Note: the PDK is modified. The flow below ran on IHP SG13G2 with a modified .lib file, in which the cells' delays, pin capacitances and power were randomly rescaled. The results are therefore not those of the original IHP SG13G2. The other PDK files (.lef, .gds, wire RC) are unchanged.

## config.mk

```make
export PLATFORM = ihp-sg13g2
export DESIGN_NAME = multiword_add_sequencer_flat
export DESIGN_NICKNAME = d
export VERILOG_FILES = /design/src/rtl/multiword_add_sequencer_if.sv /design/src/rtl/multiword_add_sequencer.sv /design/src/flat_wrapper.sv
export SDC_FILE = /design/constraint.sdc
export NUM_CORES = 1
export LEC_CHECK = 0
export BUFFER_PORTS_ARGS = -buffer_cell sg13g2_buf_1
export CORE_AREA = 20 20 83 86
export CTS_CLUSTER_SIZE = 7
export DETAILED_ROUTE_END_ITERATION = 12
export DIE_AREA = 0 0 103 106
export LIB_FILES = /design/modified/sg13g2_stdcell_typ_1p20V_25C.lib
export SLEW_MARGIN = 20
export SYNTH_ARGS = -nofsm -noshare
export SYNTH_HDL_FRONTEND = slang
export SYNTH_SLANG_ARGS = --single-unit
```

## constraint.sdc

```tcl
create_clock -name clk -period 2.5 [get_ports clk]
set_clock_uncertainty 0.05 [all_clocks]
set_input_delay 0.125 -clock clk [delete_from_list [all_inputs] [get_ports clk]]
set_output_delay 0.125 -clock clk [all_outputs]
set_load 0.01 [all_outputs]
```

## src/rtl/multiword_add_sequencer_if.sv

```systemverilog
// Bundles the operand, adder and result channels of the multi-word add sequencer.
// The slave modport is the sequencer's view; master is the surrounding environment.
interface multiword_add_sequencer_if #(
  parameter int WIDTH = 3
);
  logic             flush;
  logic             in_valid;
  logic             in_ready;
  logic [WIDTH-1:0] in_a;
  logic [WIDTH-1:0] in_b;
  logic             in_cin;
  logic [WIDTH-1:0] add_a;
  logic [WIDTH-1:0] add_b;
  logic             add_cin;
  logic [WIDTH-1:0] add_sum;
  logic             add_cout;
  logic             out_valid;
  logic             out_ready;
  logic [WIDTH-1:0] out_sum;
  logic             out_last;
  logic             out_cout;

  modport slave (
    input  flush, in_valid, in_a, in_b, in_cin, add_sum, add_cout, out_ready,
    output in_ready, add_a, add_b, add_cin, out_valid, out_sum, out_last, out_cout
  );

  modport master (
    output flush, in_valid, in_a, in_b, in_cin, add_sum, add_cout, out_ready,
    input  in_ready, add_a, add_b, add_cin, out_valid, out_sum, out_last, out_cout
  );
endinterface

```

## src/rtl/multiword_add_sequencer.sv

```systemverilog
// Feeds an external slice adder one WIDTH-bit slice per beat (LSB first) and
// registers its result, carrying the slice carry between beats.
module multiword_add_sequencer #(
  parameter int WIDTH = 3,
  parameter int BEATS = 4
) (
  input  logic                    clk,
  input  logic                    rst_n,
  multiword_add_sequencer_if.slave bus
);
  localparam int CNT_W = (BEATS > 1) ? $clog2(BEATS) : 1;

  typedef enum logic {IDLE, BUSY} state_t;

  state_t           state;
  logic [CNT_W-1:0] beat_cnt;
  logic             carry_q;
  logic             out_valid_q;
  logic [WIDTH-1:0] out_sum_q;
  logic             out_last_q;
  logic             out_cout_q;

  logic accept;
  logic last_beat;

  // Output register is 1-deep; it may refill in the cycle it drains.
  assign bus.in_ready = !out_valid_q || bus.out_ready;
  assign accept       = bus.in_valid && bus.in_ready;
  assign last_beat    = (beat_cnt == CNT_W'(BEATS - 1));

  assign bus.add_a   = bus.in_a;
  assign bus.add_b   = bus.in_b;
  assign bus.add_cin = (state == IDLE) ? bus.in_cin : carry_q;

  assign bus.out_valid = out_valid_q;
  assign bus.out_sum   = out_sum_q;
  assign bus.out_last  = out_last_q;
  assign bus.out_cout  = out_cout_q;

  // Flush outranks accept, so a slice offered alongside flush is dropped.
  always_ff @(posedge clk) begin
    if (!rst_n) begin
      state       <= IDLE;
      beat_cnt    <= '0;
      carry_q     <= 1'b0;
      out_valid_q <= 1'b0;
      out_sum_q   <= '0;
      out_last_q  <= 1'b0;
      out_cout_q  <= 1'b0;
    end else if (bus.flush) begin
      state       <= IDLE;
      beat_cnt    <= '0;
      carry_q     <= 1'b0;
      out_valid_q <= 1'b0;
    end else if (accept) begin
      out_valid_q <= 1'b1;
      out_sum_q   <= bus.add_sum;
      out_last_q  <= last_beat;
      if (last_beat) begin
        out_cout_q <= bus.add_cout;
        carry_q    <= 1'b0;
        beat_cnt   <= '0;
        state      <= IDLE;
      end else begin
        out_cout_q <= 1'b0;
        carry_q    <= bus.add_cout;
        beat_cnt   <= beat_cnt + 1'b1;
        state      <= BUSY;
      end
    end else if (bus.out_ready) begin
      out_valid_q <= 1'b0;
    end
  end
endmodule

```

## src/flat_wrapper.sv

```systemverilog
// flat-port wrapper written by rule: the top's interface ports become plain ports
module multiword_add_sequencer_flat 
#(
  parameter int WIDTH = 3,
  parameter int BEATS = 4
)
  (clk, rst_n, bus_flush, bus_in_valid, bus_in_a, bus_in_b, bus_in_cin, bus_add_sum, bus_add_cout, bus_out_ready, bus_in_ready, bus_add_a, bus_add_b, bus_add_cin, bus_out_valid, bus_out_sum, bus_out_last, bus_out_cout);
  multiword_add_sequencer_if #(.WIDTH(WIDTH)) bus_i ();
  input  logic clk;
  input  logic rst_n;
  input wire logic [$bits(bus_i.flush)-1:0] bus_flush;
  input wire logic [$bits(bus_i.in_valid)-1:0] bus_in_valid;
  input wire logic [$bits(bus_i.in_a)-1:0] bus_in_a;
  input wire logic [$bits(bus_i.in_b)-1:0] bus_in_b;
  input wire logic [$bits(bus_i.in_cin)-1:0] bus_in_cin;
  input wire logic [$bits(bus_i.add_sum)-1:0] bus_add_sum;
  input wire logic [$bits(bus_i.add_cout)-1:0] bus_add_cout;
  input wire logic [$bits(bus_i.out_ready)-1:0] bus_out_ready;
  output wire logic [$bits(bus_i.in_ready)-1:0] bus_in_ready;
  output wire logic [$bits(bus_i.add_a)-1:0] bus_add_a;
  output wire logic [$bits(bus_i.add_b)-1:0] bus_add_b;
  output wire logic [$bits(bus_i.add_cin)-1:0] bus_add_cin;
  output wire logic [$bits(bus_i.out_valid)-1:0] bus_out_valid;
  output wire logic [$bits(bus_i.out_sum)-1:0] bus_out_sum;
  output wire logic [$bits(bus_i.out_last)-1:0] bus_out_last;
  output wire logic [$bits(bus_i.out_cout)-1:0] bus_out_cout;
  assign bus_i.flush = bus_flush;
  assign bus_i.in_valid = bus_in_valid;
  assign bus_i.in_a = bus_in_a;
  assign bus_i.in_b = bus_in_b;
  assign bus_i.in_cin = bus_in_cin;
  assign bus_i.add_sum = bus_add_sum;
  assign bus_i.add_cout = bus_add_cout;
  assign bus_i.out_ready = bus_out_ready;
  assign bus_in_ready = bus_i.in_ready;
  assign bus_add_a = bus_i.add_a;
  assign bus_add_b = bus_i.add_b;
  assign bus_add_cin = bus_i.add_cin;
  assign bus_out_valid = bus_i.out_valid;
  assign bus_out_sum = bus_i.out_sum;
  assign bus_out_last = bus_i.out_last;
  assign bus_out_cout = bus_i.out_cout;
  multiword_add_sequencer #(.WIDTH(WIDTH), .BEATS(BEATS)) u_core (.clk(clk), .rst_n(rst_n), .bus(bus_i));
endmodule
```

## ihp-sg13g2_excerpts/config.mk

```make
# Excerpt of ihp-sg13g2/config.mk
# A value set with ?= is a default, which the design's own settings replace.
export DONT_USE_CELLS += \
sg13g2_lgcp_1 \
sg13g2_sighold \
sg13g2_slgcp_1 \
sg13g2_dfrbp_2
export MIN_ROUTING_LAYER    ?= Metal2
export MAX_ROUTING_LAYER    ?= Metal5
```

## ihp-sg13g2_excerpts/tech.lef

```lef
# Excerpt of ihp-sg13g2/lef/sg13g2_tech.lef
LAYER Metal1
  TYPE ROUTING ;
  DIRECTION HORIZONTAL ;
  PITCH 0.42 ;
  WIDTH 0.16 ;
END Metal1
LAYER Metal2
  TYPE ROUTING ;
  DIRECTION VERTICAL ;
  PITCH 0.48 ;
  WIDTH 0.20 ;
END Metal2
LAYER Metal3
  TYPE ROUTING ;
  DIRECTION HORIZONTAL ;
  PITCH 0.42 ;
  WIDTH 0.20 ;
END Metal3
LAYER Metal4
  TYPE ROUTING ;
  DIRECTION VERTICAL ;
  PITCH 0.48 ;
  WIDTH 0.20 ;
END Metal4
LAYER Metal5
  TYPE ROUTING ;
  DIRECTION HORIZONTAL ;
  PITCH 0.42 ;
  WIDTH 0.20 ;
END Metal5
# Excerpt of ihp-sg13g2/lef/sg13g2_stdcell.lef
SITE CoreSite
  CLASS CORE ;
  SIZE 0.48 BY 3.78 ;
END CoreSite
```

## ihp-sg13g2_excerpts/setRC.tcl

```tcl
# Excerpt of ihp-sg13g2/setRC.tcl
# kohm/um and pF/um, for estimates until the routed wires are extracted.
set_layer_rc -layer Metal2 -resistance 2.53519E-03 -capacitance 1.69121E-04
set_layer_rc -layer Metal3 -resistance 1.54329E-03 -capacitance 1.82832E-04
set_layer_rc -layer Metal4 -resistance 6.31424E-04 -capacitance 1.66454E-04
set_layer_rc -layer Metal5 -resistance 6.84051E-04 -capacitance 8.57431E-05
set_wire_rc -signal -resistance 2.07259E-03 -capacitance 1.73072E-04
set_wire_rc -clock -resistance 2.48603E-03 -capacitance 1.44812E-04
```

## ihp-sg13g2_excerpts/modified/cells.lib

```liberty
/* modified .lib: these are not the original PDK's values */
/* Excerpt of the modified library that the flow read. It holds, for a selection of cell families,
   the type with the most instances after synthesis. Some cells of the worst setup path after layout
   are included. Delay tables are given for some arcs of that path, cut to the rows and columns near
   its slews and loads. Where several tables fit an arc's edges, the slowest sets its delay; tables
   that set no delay on this path are left out. Further tables are examples, with their first few
   index points only. Other cells, attributes and tables are omitted. */
/* /design/modified/sg13g2_stdcell_typ_1p20V_25C.lib (modified) */
library (sg13g2_stdcell_typ_1p20V_25C) {
  delay_model : table_lookup;
  capacitive_load_unit (1,pf);
  leakage_power_unit : "1pW";
  time_unit : "1ns";
  voltage_unit : "1V";
  nom_voltage : 1.2;
  power_lut_template (POWER_7x7ds1) {
    variable_1 : input_transition_time;
    variable_2 : total_output_net_capacitance;
  }
  lu_table_template (TIMING_DELAY_7x7ds1) {
    variable_1 : input_net_transition;
    variable_2 : total_output_net_capacitance;
  }
  power_lut_template (passive_POWER_7x1ds1) {
    variable_1 : input_transition_time;
  }
  cell (sg13g2_a21oi_1) {
    area : 9.072;
    cell_leakage_power : 168.281;
    pin (Y) {
      direction : "output";
      function : "!((A1*A2)+B1)";
      timing () {
        related_pin : "A1";
        timing_sense : negative_unate;
        timing_type : combinational;
        cell_rise (TIMING_DELAY_7x7ds1) {
          index_1 ("0.0186, 0.0966, 0.174");
          index_2 ("0.001, 0.0234, 0.039");
          values ( \
            "0.0525394, 0.200147, 0.300984", \
            "0.0813655, 0.236501, 0.337813", \
            "0.097145, 0.267066, 0.369667" \
          );
        }
      }
    }
    pin (A1) {
      direction : "input";
      capacitance : 0.00274267;
    }
    pin (A2) {
      direction : "input";
      capacitance : 0.00277504;
    }
    pin (B1) {
      direction : "input";
      capacitance : 0.00261924;
    }
  }
  cell (sg13g2_and2_1) {
    area : 9.072;
    cell_leakage_power : 180.269;
    pin (X) {
      direction : "output";
      function : "(A*B)";
      timing () {
        related_pin : "A";
        timing_sense : positive_unate;
        timing_type : combinational;
        cell_rise (TIMING_DELAY_7x7ds1) {
          index_1 ("0.0186, 0.0966, 0.174");
          index_2 ("0.001, 0.0234");
          values ( \
            "0.0908276, 0.185062", \
            "0.134927, 0.230496", \
            "0.163867, 0.260567" \
          );
        }
      }
      internal_power () {
        related_pin : "B";
        rise_power (POWER_7x7ds1) {
          index_1 ("0.0186, 0.0966, 0.174");
          index_2 ("0.001, 0.0234, 0.039");
          values ( \
            "0.0126346, 0.0132853, 0.0132891", \
            "0.012236, 0.0128185, 0.0129743", \
            "0.0121634, 0.0126489, 0.0127051" \
          );
        }
      }
    }
    pin (A) {
      direction : "input";
      capacitance : 0.00259341;
    }
    pin (B) {
      direction : "input";
      capacitance : 0.00258684;
    }
  }
  cell (sg13g2_buf_1) {
    area : 7.2576;
    cell_leakage_power : 153.341;
    pin (X) {
      direction : "output";
      function : "A";
      timing () {
        related_pin : "A";
        timing_sense : positive_unate;
        timing_type : combinational;
        cell_rise (TIMING_DELAY_7x7ds1) {
          index_1 ("0.0186, 0.0966");
          index_2 ("0.001, 0.0234, 0.039");
          values ( \
            "0.0720663, 0.167207, 0.230392", \
            "0.120313, 0.216381, 0.279669" \
          );
        }
      }
    }
    pin (A) {
      direction : "input";
      capacitance : 0.00296504;
    }
  }
  cell (sg13g2_dfrbpq_1) {
    area : 48.9888;
    cell_leakage_power : 576.883;
    pin (Q) {
      direction : "output";
      function : "IQ";
      timing () {
        related_pin : "CLK";
        timing_sense : non_unate;
        timing_type : rising_edge;
        cell_fall (TIMING_DELAY_7x7ds1) {
          index_1 ("0.0186, 0.0966");
          index_2 ("0.001, 0.0234");
          values ( \
            "0.240685, 0.326224", \
            "0.299355, 0.385091" \
          );
        }
      }
    }
    pin (CLK) {
      direction : "input";
      capacitance : 0.00290816;
      internal_power () {
        rise_power (passive_POWER_7x1ds1) {
          index_1 ("0.0186, 0.0966, 0.174");
          values ( \
            "0.0195528, 0.0188691, 0.0189158" \
          );
        }
      }
    }
    pin (D) {
      direction : "input";
      capacitance : 0.0014906;
    }
    pin (RESET_B) {
      direction : "input";
      capacitance : 0.00534099;
    }
    ff (IQ,IQN) {
      clear : "RESET_B'";
      clocked_on : "CLK";
      next_state : "D";
    }
  }
  cell (sg13g2_inv_2) {
    area : 7.2576;
    cell_leakage_power : 171.3;
    pin (Y) {
      direction : "output";
      function : "!(A)";
      timing () {
        related_pin : "A";
        timing_sense : negative_unate;
        timing_type : combinational;
        cell_rise (TIMING_DELAY_7x7ds1) {
          index_1 ("0.0186, 0.0966");
          index_2 ("0.001, 0.0468");
          values ( \
            "0.0182394, 0.0859881", \
            "0.0343368, 0.12925" \
          );
        }
      }
    }
    pin (A) {
      direction : "input";
      capacitance : 0.00641261;
    }
  }
  cell (sg13g2_mux2_1) {
    area : 18.144;
    cell_leakage_power : 359.655;
    pin (X) {
      direction : "output";
      function : "(!S*A0)+(S*A1)";
      timing () {
        related_pin : "S";
        timing_sense : negative_unate;
        timing_type : combinational;
        when : "(A0 * !A1)";
        cell_fall (TIMING_DELAY_7x7ds1) {
          index_1 ("0.174, 0.3294");
          index_2 ("0.001, 0.0234, 0.039");
          values ( \
            "0.301495, 0.404279, 0.46106", \
            "0.3491, 0.45203, 0.508655" \
          );
        }
      }
      internal_power () {
        related_pin : "S";
        rise_power (POWER_7x7ds1) {
          index_1 ("0.0186, 0.0966, 0.174");
          index_2 ("0.001, 0.0234");
          values ( \
            "0.0125259, 0.0130512", \
            "0.0123999, 0.0128985", \
            "0.0123568, 0.0127577" \
          );
        }
      }
    }
    pin (A0) {
      direction : "input";
      capacitance : 0.00311422;
    }
    pin (A1) {
      direction : "input";
      capacitance : 0.00323076;
    }
    pin (S) {
      direction : "input";
      capacitance : 0.00565635;
    }
  }
  cell (sg13g2_nand3b_1) {
    area : 12.7008;
    cell_leakage_power : 211.203;
    pin (Y) {
      direction : "output";
      function : "!(!A_N*B*C)";
      timing () {
        related_pin : "A_N";
        timing_sense : positive_unate;
        timing_type : combinational;
        cell_rise (TIMING_DELAY_7x7ds1) {
          index_1 ("0.0186, 0.0966, 0.174");
          index_2 ("0.001, 0.0234");
          values ( \
            "0.0516134, 0.11233", \
            "0.0830462, 0.144358", \
            "0.103008, 0.164735" \
          );
        }
      }
    }
    pin (A_N) {
      direction : "input";
      capacitance : 0.00264485;
    }
    pin (B) {
      direction : "input";
      capacitance : 0.00353798;
    }
    pin (C) {
      direction : "input";
      capacitance : 0.00355791;
    }
  }
  cell (sg13g2_nor2b_2) {
    area : 12.7008;
    pin (Y) {
      direction : "output";
      function : "!(A+!B_N)";
      timing () {
        related_pin : "B_N";
        timing_sense : positive_unate;
        timing_type : combinational;
        cell_fall (TIMING_DELAY_7x7ds1) {
          index_1 ("0.0186, 0.0966, 0.174");
          index_2 ("0.001, 0.0468");
          values ( \
            "0.0749531, 0.138861", \
            "0.114319, 0.17935", \
            "0.140686, 0.207211" \
          );
        }
      }
    }
    pin (A) {
      direction : "input";
      capacitance : 0.00538807;
    }
    pin (B_N) {
      direction : "input";
      capacitance : 0.00254645;
    }
  }
  cell (sg13g2_nor3_1) {
    area : 9.072;
    cell_leakage_power : 121.708;
    pin (Y) {
      direction : "output";
      function : "!(A+B+C)";
    }
    pin (A) {
      direction : "input";
      capacitance : 0.00286043;
    }
    pin (B) {
      direction : "input";
      capacitance : 0.00287115;
    }
    pin (C) {
      direction : "input";
      capacitance : 0.00275382;
    }
  }
  cell (sg13g2_nor3_2) {
    area : 16.3296;
    pin (Y) {
      direction : "output";
      function : "!(A+B+C)";
      timing () {
        related_pin : "C";
        timing_sense : negative_unate;
        timing_type : combinational;
        cell_rise (TIMING_DELAY_7x7ds1) {
          index_1 ("0.0186, 0.0966");
          index_2 ("0.001, 0.0468");
          values ( \
            "0.0495388, 0.271273", \
            "0.0743943, 0.302638" \
          );
        }
      }
    }
    pin (A) {
      direction : "input";
      capacitance : 0.00547171;
    }
    pin (B) {
      direction : "input";
      capacitance : 0.00546421;
    }
    pin (C) {
      direction : "input";
      capacitance : 0.00529326;
    }
  }
  cell (sg13g2_o21ai_1) {
    area : 9.072;
    cell_leakage_power : 119.042;
    pin (Y) {
      direction : "output";
      function : "!((A1+A2)*B1)";
      timing () {
        related_pin : "A1";
        timing_sense : negative_unate;
        timing_type : combinational;
        cell_rise (TIMING_DELAY_7x7ds1) {
          index_1 ("0.0186, 0.0966, 0.174");
          index_2 ("0.001, 0.0234");
          values ( \
            "0.0989254, 0.330968", \
            "0.141115, 0.378927", \
            "0.168548, 0.419972" \
          );
        }
      }
    }
    pin (A1) {
      direction : "input";
      capacitance : 0.00401214;
    }
    pin (A2) {
      direction : "input";
      capacitance : 0.00397531;
    }
    pin (B1) {
      direction : "input";
      capacitance : 0.00381946;
    }
  }
  cell (sg13g2_tiehi) {
    area : 7.2576;
    cell_leakage_power : 66.1954;
    pin (L_HI) {
      direction : "output";
      function : "1";
    }
  }
}
```

# results with the modified .lib
**The excerpt's cells in the synthesized netlist**

Instances and area:

| library cell | count | total area (µm²) |
|---|---|---|
| dfrbpq_1 | 10 | 489.9 |
| and2_1 | 8 | 72.6 |
| mux2_1 | 7 | 127.0 |
| buf_1 | 6 | 43.5 |
| a21oi_1 | 4 | 36.3 |
| nor3_1 | 2 | 18.1 |
| o21ai_1 | 2 | 18.1 |
| inv_2 | 2 | 14.5 |
| nor3_2 | 1 | 16.3 |
| nand3b_1 | 1 | 12.7 |
| nor2b_2 | 1 | 12.7 |
| tiehi | 1 | 7.3 |
| other types (9) | 10 | 92.5 |
| all cells | 55 | 961.6 |

**Cell delays on the worst setup path of the routed design**

Extracted parasitics: loads include the wires, and delays are computed at the effective capacitance, not at the whole load.

- Path type: register -> register
- Clock arrival at the launching flip-flop: 0.2567 ns

Arc by arc:

| library cell | timing arc | edge in and out | input wire delay (ns) | slew at the input (ns) | fanout | output load (pF) | cell delay (ns) | arrival at the output (ns) |
|---|---|---|---|---|---|---|---|---|
| dfrbpq_1 | CLK to Q | rise to fall | 0.0000 | 0.0949 | 2 | 0.0069 | 0.3206 | 0.5774 |
| nor2b_2 | B_N to Y | fall to fall | 0.0000 | 0.0474 | 5 | 0.0295 | 0.1293 | 0.7067 |
| nor3_2 | C to Y | fall to rise | 0.0004 | 0.0660 | 5 | 0.0359 | 0.2364 | 0.9434 |
| mux2_1 | S to X | rise to fall | 0.0003 | 0.2704 | 1 | 0.0033 | 0.3417 | 1.2854 |

- Data arrival time: 1.2854 ns
- Required time: 2.5280 ns
- Setup slack: 1.2426 ns

# results with the modified .lib
==> impl_metrics.xml <==
<?xml version="1.0" encoding="UTF-8"?>
<metrics>
  <group name="floorplan">
    <metric name="ioPinCount" unit="">30</metric>
    <metric name="fp.dieW" unit="µm">103</metric>
    <metric name="fp.dieH" unit="µm">106</metric>
    <metric name="dieArea" unit="µm²">10900</metric>
    <metric name="initial_core_util" unit="">0.255</metric>
    <metric name="core_region_area" unit="µm²">3770</metric>
    <metric name="tap_cells" unit="">0</metric>
    <metric name="num_rows" unit="">16</metric>
  </group>
  <group name="power_and_ir_drop">
    <metric name="p_per_area" unit="nW/µm²">439</metric>
    <metric name="power" unit="µW">497</metric>
    <metric name="worst_ir_drop_vdd" unit="mV">1.38</metric>
    <metric name="leakagePower" unit="µW">0.191</metric>
  </group>
  <group name="routing">
    <metric name="drt_first_pass_iters" unit="">4</metric>
    <metric name="drt-initial-drc-count" unit="">68</metric>
    <metric name="detailroute.via_count" unit="">420</metric>
    <metric name="drc" unit="">0</metric>
    <metric name="routedWlPerCell" unit="µm">20.8</metric>
    <metric name="routedLengthmetal2" unit="µm">685</metric>
    <metric name="drt-vias-per-instance" unit="">5.38</metric>
    <metric name="wirelength_routed" unit="mm">1.62</metric>
    <metric name="route.metal4.wl" unit="µm">18</metric>
    <metric name="wl_metal3" unit="µm">917</metric>
    <metric name="antenna_violating_nets_post_route" unit="">0</metric>
  </group>
  <group name="finish">
    <metric name="fraction_of_final_layout_cells_sized_beyond_drive_strength_1" unit="">0.0897</metric>
    <metric name="stdcell_area" unit="µm²">1130</metric>
    <metric name="nNetsFinal" unit="">96</metric>
    <metric name="antenna_diodes" unit="">0</metric>
    <metric name="syn2layout_area_growth" unit="%">17.7</metric>
  </group>
  <group name="worst_setup_path">
    <metric name="cp.required" unit="ns">2.53</metric>
    <metric name="path_max_fanout" unit="">5</metric>
    <metric name="timing.critical_path.from" unit="">u_core.bus.out_valid</metric>
    <metric name="rr_worst_depth" unit="">3</metric>
    <metric name="r2r_end" unit="">u_core.bus.out_last</metric>
    <metric name="timing.setup.critical_path_class" unit="">flip-flop to flip-flop</metric>
    <metric name="worst_setup_path_endpoint" unit="">u_core.bus.out_last</metric>
    <metric name="critPathLaunchType" unit="">flip-flop</metric>
    <metric name="critical_path.endpoint_type" unit="">flip-flop</metric>
    <metric name="arrival" unit="ns">1.29</metric>
    <metric name="worstReg2RegStart" unit="">u_core.bus.out_valid</metric>
    <metric name="ff2ff_setup_slack" unit="ns">1.24</metric>
  </group>
  <group name="global_route">
    <metric name="first_pass_grt_wire_length" unit="mm">2.82</metric>
    <metric name="track_usage" unit="">0.0246</metric>
    <metric name="grt_remaining_overflow" unit="">0</metric>
    <metric name="antenna_found_initial" unit="">0</metric>
    <metric name="via_count_of_the_first_global_routing_pass" unit="">457</metric>
    <metric name="maximum_number_of_pins_on_one_net_before_global_route_repair" unit="">9</metric>
  </group>
  <group name="timing">
    <metric name="setup_tns" unit="ns">0</metric>
    <metric name="slew_viol_final" unit="">0</metric>
    <metric name="setup-violations-final" unit="">0</metric>
    <metric name="hold_viol" unit="">0</metric>
    <metric name="min_period" unit="ns">1.26</metric>
    <metric name="worst_hold_slack" unit="ns">0.0706</metric>
    <metric name="postLayoutSetupSlackWorst" unit="ns">1.24</metric>
    <metric name="min_period_over_period" unit="">0.503</metric>
    <metric name="max_slew.worst_pin.slew" unit="ns">0.270</metric>
    <metric name="fanout_violations" unit="">0</metric>
    <metric name="grt_setup_unrepaired" unit="">false</metric>
    <metric name="fmaxAchievable" unit="MHz">795</metric>
    <metric name="slew-limit-headroom" unit="">0.892</metric>
  </group>
  <group name="placed_design">
    <metric name="dp_slack" unit="ns">1.25</metric>
    <metric name="buffer_ports.inserted" unit="">17</metric>
    <metric name="dpl-instance-area" unit="µm²">1100</metric>
    <metric name="place.gp.congestion" unit="">0.521</metric>
    <metric name="detailed_place_hpwl" unit="mm">1.31</metric>
  </group>
  <group name="yosys">
    <metric name="synth_register_bits" unit="">10</metric>
    <metric name="sequential_fraction_of_the_synthesis_area" unit="">0.509</metric>
    <metric name="post_synth.cell_area_avg" unit="µm²">17.5</metric>
    <metric name="yosys.cell_types.count" unit="">21</metric>
    <metric name="mappedNetlistArea" unit="µm²">962</metric>
    <metric name="synthCells" unit="">55</metric>
    <metric name="synth.top_cells.by_area" unit="">sg13g2_dfrbpq_1, sg13g2_mux2_1, sg13g2_and2_1</metric>
    <metric name="synth.top_cell.area_share" unit="">0.509</metric>
    <metric name="yosys.area.top_type" unit="">sg13g2_dfrbpq_1</metric>
    <metric name="synth.yosys.warnings" unit="">1</metric>
  </group>
  <group name="cts">
    <metric name="cts_buffers" unit="">3</metric>
    <metric name="clock_latency" unit="ns">0.26</metric>
    <metric name="tritoncts" unit="">built</metric>
    <metric name="cts_max_path_buffers" unit="">2</metric>
    <metric name="ctsRootBufferMaster" unit="">sg13g2_buf_2</metric>
    <metric name="postCtsSetupRepairBufs" unit="">0</metric>
    <metric name="cts-hold-fix-buffers" unit="">0</metric>
    <metric name="cts_max_level" unit="">1</metric>
    <metric name="clock-sinks" unit="">10</metric>
    <metric name="clkTransAtPathRegs" unit="ns">0.09</metric>
    <metric name="post_cts_resize_count" unit="">0</metric>
  </group>
  <group name="worst_hold_path">
    <metric name="worst_hold_path_type" unit="">primary input to flip-flop</metric>
  </group>
  <group name="outcome">
    <metric name="run_status" unit="">complete, no violations</metric>
  </group>
  <group name="run">
    <metric name="maxCapViolCount" unit="">0</metric>
  </group>
</metrics>
cells in the mapped netlist, drive strengths merged:
cell type and count:
nand3 1, a21oi 4, and3 1, nor2b 1, nor2 2, nand4 1, and4 1, nand3b 1
inv 3, mux2 7, nand2 1, and2 8, o21ai 2, nand2b 1, dfrbpq 10, nor3 3
tiehi 1, buf 7
state kept, by name, indices dropped and copies added (netlist names):
| register | cells |
|---|---|
| u_core.bus.out_sum | 3 |
| u_core.beat_cnt | 2 |
| u_core.bus.out_cout | 1 |
| u_core.bus.out_last | 1 |
| u_core.bus.out_valid | 1 |
| u_core.carry_q | 1 |
| u_core.state | 1 |
cells by family (layout without fill, tap and decap cells):
| family | Yosys count | count (layout) | synth area share |
|---|---|---|---|
| simple gates | 21 | 21 | 0.219 |
| flops | 10 | 10 | 0.509 |
| buf+inv | 10 | 24 | 0.0755 |
| mux | 7 | 7 | 0.132 |
| compound gates | 6 | 6 | 0.0566 |
| other cells | 1 | 10 | 0.00755 |
where the power goes:
part           internal [µW]  switching [µW]
clock                   40.3            36.4
sequential               388            2.03
combinational           16.9            12.8
total                    445            51.3
how the worst min path moves through the flow:
stage,depth (start not counted),from,slack (ns),endpoint
CTS,3,bus_add_cout,0.07,u_core.carry_q
global route,3,bus_add_cout,0.08,u_core.carry_q
finish,3,bus_add_cout,0.07,u_core.carry_q
floorplan,2,bus_in_valid,0.22,u_core.carry_q
global placement,0,bus_in_a[2],0.20,bus_add_a[2]
detailed placement,0,bus_in_a[2],0.20,bus_add_a[2]
per-layer routing:
metal	vias up	global-route usage	share of wire
Metal1	223	-	-
Metal2	193	0.0524	0.42
Metal3	4	0.0454	0.57
Metal4	0	0.00138	0.011
Metal5	-	0	0
worst max-delay path, stage by stage, from the launching register on:
cell and delay [ns]:
sg13g2_dfrbpq_1 0.32, sg13g2_nor2b_2 0.13, sg13g2_nor3_2 0.24, sg13g2_mux2_1 0.34
cells in the final DEF, fill, tap and decap left out:
master / count
sg13g2_nor2_1: 2
sg13g2_nand4_1: 1
sg13g2_and4_1: 1
sg13g2_nand3b_1: 1
sg13g2_nor3_1: 2
sg13g2_nand2_1: 1
sg13g2_buf_2: 3
sg13g2_nand3_1: 1
sg13g2_nor2b_2: 1
sg13g2_nor3_2: 1
sg13g2_nand2b_1: 1
sg13g2_inv_2: 2
sg13g2_a21oi_1: 4
sg13g2_inv_1: 1
sg13g2_mux2_1: 7
sg13g2_buf_1: 18
sg13g2_tiehi: 10
sg13g2_dfrbpq_1: 10
sg13g2_and3_1: 1
sg13g2_and2_1: 8
sg13g2_o21ai_1: 2
stage by stage:
step	instances	util
after floorplan	64	-
after global placement	75	0.293
after detailed placement	75	0.293
after CTS	78	0.300
after global routing	78	0.300
final	78	0.300
area by class of cell:
cell class / instances / area, µm²
fill: 267 / 2640
sequential: 10 / 490
multi-input combinational: 34 / 392
timing repair buffer: 18 / 131
tie: 10 / 72.6
clock buffer: 3 / 27.2
inverter: 3 / 20.0
No activity file was read; power rests on OpenSTA's default activity.
